==> config.mk <==
export PLATFORM = asap7
export DESIGN_NAME = btn_onehot_latch
export DESIGN_NICKNAME = d
export VERILOG_FILES = /design/src/rtl/btn_pkg.sv /design/src/rtl/btn_debounce.sv /design/src/rtl/btn_onehot_latch.sv
export SDC_FILE = /design/constraint.sdc
export NUM_CORES = 1
export LEC_CHECK = 0
export ABC_AREA = 1
export BUFFER_PORTS_ARGS = -buffer_cell BUFx2_ASAP7_75t_R
export CAP_MARGIN = 0
export CORE_MARGIN = 1.2
export CORE_UTILIZATION = 40
export CORNER = TC
export CTS_CLUSTER_SIZE = 14
export DETAILED_ROUTE_END_ITERATION = 16
export PLACE_DENSITY = 0.73
export SETUP_SLACK_MARGIN = 50.0
export SYNTH_ARGS = -nofsm -noshare
export SYNTH_HDL_FRONTEND = slang
export SYNTH_SLANG_ARGS = --single-unit
export TNS_END_PERCENT = 10
==> constraint.sdc <==
# times in ps, capacitances in fF
create_clock -name clk -period 330 [get_ports clk]
set_clock_uncertainty 15 [all_clocks]
set_input_delay 49.5 -clock clk [delete_from_list [all_inputs] [get_ports clk]]
set_output_delay 49.5 -clock clk [all_outputs]
set_load 1 [all_outputs]
==> src/rtl/btn_pkg.sv <==
// Shared definitions for the push-button request front end: button count,
// FSM state type and the highest-index one-hot selector.
package btn_pkg;

    localparam int unsigned NUM_BTN = 4;

    typedef enum logic {
        IDLE = 1'b0,
        HOLD = 1'b1
    } btn_state_t;

    // Later (higher) indices overwrite earlier ones, so the highest set bit wins.
    function automatic logic [NUM_BTN-1:0] onehot_hi(input logic [NUM_BTN-1:0] v);
        logic [NUM_BTN-1:0] r;
        r = '0;
        for (int unsigned i = 0; i < NUM_BTN; i++) begin
            if (v[i]) begin
                r    = '0;
                r[i] = 1'b1;
            end
        end
        return r;
    endfunction

endpackage

==> src/rtl/btn_debounce.sv <==
// One button lane: 2-FF synchroniser, plus a restart-on-glitch debounce
// counter when BTN_DEBOUNCE_EN is defined.
module btn_debounce #(
    parameter int unsigned DEBOUNCE_CYCLES = 16,
    parameter int unsigned CNT_W           = $clog2(DEBOUNCE_CYCLES + 1)
) (
    input  logic clk,
    input  logic rst_n,
    input  logic btn_i,
    output logic db_o
);

    logic s1_d, s1_q;
    logic s2_d, s2_q;

    always_comb begin
        s1_d = btn_i;
        s2_d = s1_q;
    end

    always_ff @(posedge clk) begin
        if (!rst_n) begin
            s1_q <= 1'b0;
            s2_q <= 1'b0;
        end else begin
            s1_q <= s1_d;
            s2_q <= s2_d;
        end
    end

`ifdef BTN_DEBOUNCE_EN
    localparam logic [CNT_W-1:0] CNT_LAST = CNT_W'(DEBOUNCE_CYCLES - 1);

    logic [CNT_W-1:0] cnt_d, cnt_q;
    logic             db_d, db_q;

    // Any cycle where the synchronised level matches the accepted one restarts the count.
    always_comb begin
        cnt_d = '0;
        db_d  = db_q;
        if (s2_q != db_q) begin
            if (cnt_q == CNT_LAST) begin
                db_d = s2_q;
            end else begin
                cnt_d = cnt_q + CNT_W'(1);
            end
        end
    end

    always_ff @(posedge clk) begin
        if (!rst_n) begin
            cnt_q <= '0;
            db_q  <= 1'b0;
        end else begin
            cnt_q <= cnt_d;
            db_q  <= db_d;
        end
    end

    assign db_o = db_q;
`else
    logic unused_cfg;
    assign unused_cfg = ^{DEBOUNCE_CYCLES, CNT_W};
    assign db_o       = s2_q;
`endif

endmodule

==> src/rtl/btn_onehot_latch.sv <==
// Button front end for the 4-to-2 encoder: press edges become a held one-hot
// request with valid/ack handshake. Debounce is enabled by BTN_DEBOUNCE_EN.
module btn_onehot_latch
    import btn_pkg::*;
#(
    parameter int unsigned DEBOUNCE_CYCLES = 16,
    parameter int unsigned CNT_W           = $clog2(DEBOUNCE_CYCLES + 1)
) (
    input  logic               clk,
    input  logic               rst_n,
    input  logic [NUM_BTN-1:0] btn,
    input  logic               ack,
    output logic [NUM_BTN-1:0] y,
    output logic               valid,
    output logic               overrun
);

    logic [NUM_BTN-1:0] db;

    for (genvar i = 0; i < NUM_BTN; i++) begin : g_lane
        btn_debounce #(
            .DEBOUNCE_CYCLES (DEBOUNCE_CYCLES),
            .CNT_W           (CNT_W)
        ) u_debounce (
            .clk   (clk),
            .rst_n (rst_n),
            .btn_i (btn[i]),
            .db_o  (db[i])
        );
    end

    btn_state_t         state_d, state_q;
    logic [NUM_BTN-1:0] y_d, y_q;
    logic               overrun_d, overrun_q;
    logic [NUM_BTN-1:0] db_prev_d, db_prev_q;

    logic [NUM_BTN-1:0] rise;
    logic [NUM_BTN-1:0] win;
    logic               multi;

    always_comb begin
        rise      = db & ~db_prev_q;
        win       = onehot_hi(rise);
        multi     = |(rise & ~win);
        db_prev_d = db;

        state_d   = state_q;
        y_d       = y_q;
        overrun_d = overrun_q;

        unique case (state_q)
            IDLE: begin
                if (|rise) begin
                    y_d       = win;
                    state_d   = HOLD;
                    overrun_d = overrun_q | multi;
                end
            end
            HOLD: begin
                if (ack) begin
                    if (|rise) begin
                        y_d       = win;
                        overrun_d = overrun_q | multi;
                    end else begin
                        y_d     = '0;
                        state_d = IDLE;
                    end
                end else if (|rise) begin
                    overrun_d = 1'b1;
                end
            end
            default: begin
                y_d     = '0;
                state_d = IDLE;
            end
        endcase
    end

    always_ff @(posedge clk) begin
        if (!rst_n) begin
            state_q   <= IDLE;
            y_q       <= '0;
            overrun_q <= 1'b0;
            db_prev_q <= '0;
        end else begin
            state_q   <= state_d;
            y_q       <= y_d;
            overrun_q <= overrun_d;
            db_prev_q <= db_prev_d;
        end
    end

    assign y       = y_q;
    assign valid   = (state_q == HOLD);
    assign overrun = overrun_q;

endmodule
==> results of run 1 <==
## power by group through the flow
| stage | registers, mW | clock network [mW] | logic [mW] |
|---|---|---|---|
| 2_1_floorplan | 0.0717 | 0 | 0.0136 |
| 3_3_place_gp | 0.0719 | 0 | 0.0170 |
| 3_5_place_dp | 0.0719 | 0 | 0.0172 |
| 4_1_cts | 0.0691 | 0.0355 | 0.0172 |
| 5_1_grt | 0.0693 | 0.0370 | 0.0182 |
| 6_report | 0.0691 | 0.0344 | 0.0170 |
## area by class of cell
type                       instances  area [µm²]
inverter                          17       0.816
clock buffer                       4       0.335
sequential                        18        5.25
tap                               38        1.11
timing repair buffer              12       0.875
multi-input combinational         50        5.25
fill                             134        13.5
## registers in the layout, summed over array words and instances, names as in the netlist
name and count:
db_prev_q 4, g_lane.u_debounce.s1_q 4, g_lane.u_debounce.db_o 4, valid 1, y 4, overrun 1
## layer usage
layer / global-route usage / wire length [µm]
M6: 0 / 0
M2: 0.0634 / 54
M4: 0.0252 / 19
M7: 0 / 0
M3: 0.0577 / 57
M5: 0.0151 / 3
## how the worst max path moves through the flow
| stage | end | depth (start not counted) | slack, ps |
|---|---|---|---|
| 6_report | valid | 2 | 105 |
| 3_5_place_dp | y[1] | 6 | 124 |
| 3_3_place_gp | y[3] | 6 | 124 |
| 4_1_cts | valid | 2 | 103 |
| 5_1_grt | valid | 2 | 98 |
| 2_1_floorplan | y[0] | 6 | 129 |
## kinds of logic (layout without fill, tap and decap cells)
| logic type | count (synthesis) | count (layout) |
|---|---|---|
| AND/OR/NAND/NOR | 35 | 35 |
| flip-flops | 18 | 18 |
| buffers and inverters | 18 | 33 |
| AO/OA/AOI/OAI | 15 | 15 |
## critical path, stage by stage, from the launching register on
cell,delay (ps)
DFFHQNx1,76
INVx3,18
BUFx2,22
## layout by cell type (no fill, tap or decap), drive strengths merged
master  instances
NAND2           9
AOI21           8
NOR2           16
NAND3           4
AND2            5
DFFHQN         18
OAI21           4
OA211           1
BUF            16
OA21            1
NOR3            1
INV            17
AO21            1
==> results.ini, run 1 <==
[synthesis]
synth_area_um2 = 11.4
synth_most_common_cell = DFFHQNx1
seq_area_frac_synth = 0.461
yosys.area_share.simple = 0.311
synth_area_per_cell_um2 = 0.132
synth_warnings = 1
synth_xor_area_frac = 0
synth_cell_type_count = 16
synthArstFlopShare = 0
synth_common_cells = DFFHQNx1, NOR2x1, INVx1
synth_top_area_frac = 0.461
synthCells = 86
synth_adder_area_share = 0
netlist_top_cells_area = DFFHQNx1, NOR2x1, AOI21x1
ys_dominant_reg_cell = DFFHQNx1
ys_ff_latch = 18
synth_compound_area_frac = 0.150
synth_top_cell_by_area = DFFHQNx1
synth_nets = 93
synth_comb_area_leader = simple AND/OR/NAND/NOR gates

[run_status]
status = completed

[global_route]
grt_pass1_vias = 660
grt_overflow = 0
grt_pass1_wl_um = 246
grt.total_usage = 0.0325
grt_max_degree = 14

[power]
pwr-share-seq = 0.574
swShare = 0.265
power_frac_clock = 0.285
cellPowerDensity_mw_per_mm2 = 8840
pwr-share-comb = 0.141
peakVddDrop_uv = 3810
p_switching_mw = 0.0320
power_mw = 0.120
internal_power_mw = 0.0885
p_leak_nw = 10.7

[placement]
port_buffers = 12
dp.cells = 135
placed_area_um2 = 13.3
place_ws_ps = 124
gp_congestion = 0.452
dp_hpwl_um = 115

[clock_network]
cts_buffers = 3
clk_pin_slew_worst_paths_ps = 31
hold_buffers = 0
cts_buffer_depth = 2
numClockSinks = 18
cts_max_level = 1
cts_root_buf = BUFx2
clk_latency_ps = 45
tritoncts = done
cts_setup_buffers = 0
cts_resized = 0

[finish]
syn2layout_area_growth_pct = 19.7
final_cell_area_um2 = 13.6
final-instance-count-excl-fill = 139
final_nets = 109
drive_above_1_share = 0.287
final_core_util = 0.502
insertedDiodeCount = 0

[timing]
drv_slew = 0
hold_ws_ps = 3.17
worst_pin_slew_ps = 144
setup_tns_ps = 0
relSlewSlack = 0.550
period_needed_ps = 225
worst_slack_ps = 105
finalHoldViolCount = 0
rsz0062_at_grt = no
fmax_mhz = 4440
finalCritPeriodShare = 0.682
setup_violations = 0

[die]
core_area_um2 = 27.1
fp.dieH_um = 7.74
dieArea_um2 = 59.8
initial_core_util = 0.419
pin_count = 13
rows = 19
fp.dieW_um = 7.74

[routing]
dr.pass1.iters = 2
routedWlPerCell_um = 0.964
drt_iter0_drc = 11
wl_um = 134
drcViolationCount = 0
via_per_inst = 4.58
vias = 636
detail-route-antenna-nets = 0

[critical_path]
timing.rr.start = g_lane[3].u_debounce.db_o
rrSetupSlack_ps = 117
cp.required_ps = 266
critPathCaptureType = primary output
rr_worst_depth = 6
path_max_fanout = 4
timing.rr.end = y[1]
crit_type = flop to primary output
cp-startpoint = valid
worstPathArrival_ps = 161
critPathLaunchType = flop

[min_path]
holdPathEnd = g_lane[2].u_debounce.s1_q
hp-start = btn[2]
hold_class = input pin to flop
holdPathStages = 2

[flow_run]
maxCapViolations = 0

Power figures use the tool's default switching activity.
==> run 2, diff against run 1 <==
clock period = 210 ps   (was 330 ps; I/O delays follow)
==> results.ini, run 2 (synthesis gave the netlist of run 1 again) <==
[timing]
finalCritPeriodShare = 0.981
fmax_mhz = 4850
period_needed_ps = 206
relSlewSlack = 0.824  ; +0.275
rsz0062_at_grt = yes
setup_violations = 0  ; unchanged
finalHoldViolCount = 0  ; unchanged
worst_pin_slew_ps = 56.2  ; -88.0 ps
hold_ws_ps = 8.87  ; +5.70 ps
drv_slew = 0  ; unchanged

[power]
p_switching_mw = 0.0524  ; +64%
peakVddDrop_uv = 6590  ; +73%
swShare = 0.265  ; about the same
power_frac_clock = 0.275  ; -0.010
p_leak_nw = 13.6  ; +27%
pwr-share-comb = 0.176  ; +0.035
pwr-share-seq = 0.549  ; -0.025
internal_power_mw = 0.145  ; +64%
cellPowerDensity_mw_per_mm2 = 12900  ; +46%

[routing]
routedWlPerCell_um = 0.994  ; +3.1%
drcViolationCount = 0  ; unchanged
via_per_inst = 4.59  ; +0.23%
drt_iter0_drc = 8  ; -3
dr.pass1.iters = 2  ; unchanged
vias = 720  ; +13%
wl_um = 156  ; +16%
detail-route-antenna-nets = 0  ; unchanged

[global_route]
grt.total_usage = 0.0369  ; +0.00437
grt_max_degree = 14  ; unchanged
grt_overflow = 0  ; unchanged
grt_pass1_vias = 729  ; +10%
grt_pass1_wl_um = 275  ; +12%

[die]
initial_core_util = 0.419  ; unchanged
fp.dieH_um = 7.74  ; unchanged
rows = 19  ; unchanged
core_area_um2 = 27.1  ; unchanged
pin_count = 13  ; unchanged
fp.dieW_um = 7.74  ; unchanged
dieArea_um2 = 59.8  ; unchanged

[clock_network]
clk_pin_slew_worst_paths_ps = 31  ; about the same
cts_root_buf = BUFx2
cts_buffer_depth = 2  ; unchanged
cts_buffers = 3  ; unchanged
tritoncts = done
clk_latency_ps = 45  ; about the same
cts_max_level = 1  ; unchanged
numClockSinks = 18  ; unchanged

[critical_path]
path_cells = INVx2, NAND2x2, NAND2x2, OAI21x1, NAND3x1, AOI21x1
critPathLaunchType = flop
critPathSlowestCell = DFFHQNx1
critical-path-top-delay-family = flip-flops
path_max_fanout = 4  ; unchanged
worstPathArrival_ps = 222  ; +62 ps
cp.required_ps = 226  ; -39 ps
slowest_delay_ps = 68  ; -8 ps
path_buf_inv = 1  ; -1
critPathCaptureType = flop
timing.rr.start = g_lane[3].u_debounce.db_o
crit_type = flop to flop
rrSetupSlack_ps = 4  ; -113 ps
cp_common_cell = NAND2x2
timing.rr.end = y[0]
rr_worst_depth = 6  ; unchanged

[finish]
final_core_util = 0.566  ; +0.0634
insertedDiodeCount = 0  ; unchanged
mostFrequentLayoutCells = BUFx2, DFFHQNx1, NOR2x1, BUFx3
syn2layout_area_growth_pct = 34.8
final_nets = 127  ; +17%
drive_above_1_share = 0.445  ; +0.158

[min_path]
holdPathStages = 4  ; +2
holdPathEnd = overrun
hp-start = ack
hold_class = input pin to flop

[run_status]
status = completed

[placement]
port_buffers = 12  ; unchanged
dp_hpwl_um = 121  ; +5.4%
gp_congestion = 0.450  ; -0.64%

[flow_run]
maxCapViolations = 0  ; unchanged

-- run 2: cell count changes in the layout (fill, tap and decap cells not counted), sizes merged --
cell and delta:
BUF +18
-- run 2: how the worst max path moves through the flow --
stage | cells past startpoint | to | from
2_1_floorplan | 6 | y[3] | db_prev_q[3]
3_3_place_gp | 6 | y[0] | db_prev_q[3]
3_5_place_dp | 6 | y[0] | g_lane[3].u_debounce.db_o
4_1_cts | 6 | y[3] | db_prev_q[1]
5_1_grt | 6 | y[0] | g_lane[3].u_debounce.db_o
6_report | 6 | y[0] | g_lane[3].u_debounce.db_o
-- run 2: power groups by stage --
stage	combinational [mW]	clock (mW)	sequential, mW
CTS	0.0323	0.0554	0.108
finish	0.0348	0.0543	0.108
global route	0.0369	0.0592	0.109
floorplan	0.0216	0	0.113
detailed placement	0.0288	0	0.113
global placement	0.0286	0	0.113
-- run 2: metal layers --
| metal | global-route usage | vias up | share of wire | routed length (µm) |
|---|---|---|---|---|
| M2 | 0.0651 | 366 | 0.37 | 57 |
| M1 | - | 326 | - | - |
| M6 | 0 | 0 | 0 | 0 |
| M5 | 0.0172 | 0 | 0.019 | 3 |
| M3 | 0.0748 | 23 | 0.49 | 76 |
| M7 | 0 | - | 0 | 0 |
| M4 | 0.0238 | 5 | 0.12 | 18 |
-- run 2: final cells by class --
class	count	area (µm²)
Timing Repair Buffer	30	2.46
Clock buffer	4	0.335
Sequential cell	18	5.25
Fill cell	138	11.8
Inverter	17	0.889
Multi-Input combinational cell	50	5.31
Tap cell	38	1.11
-- run 2: metrics by stage --
step,worst slack [ps],std cells,area (µm²),TNS [ps],power (mW)
2_1_floorplan,11.0,86,11.4,0,0.134
3_3_place_gp,5.02,138,13.6,0,0.141
3_5_place_dp,3.28,138,13.6,0,0.142
4_1_cts,3.59,153,14.8,0,0.196
5_1_grt,-4.29,157,15.4,-13.1,0.205
6_report,3.91,157,15.4,0,0.198
-- run 2: what timing repair did --
action                                  4_1_cts  5_1_grt
gates resized for setup                       0       12
hold buffers                                  9        0
hold endpoints to repair                      5        0
setup buffers                                 2        4
pin swaps                                     1        4
endpoints found under the setup margin       12       12
-- run 2: worst register-to-register path, delay by kind of cell (launching register included) --
family | cells | stage delay [ps]
simple gates | 3 | 48
compound gates | 2 | 47
buf+inv | 1 | 15
flops | 1 | 68
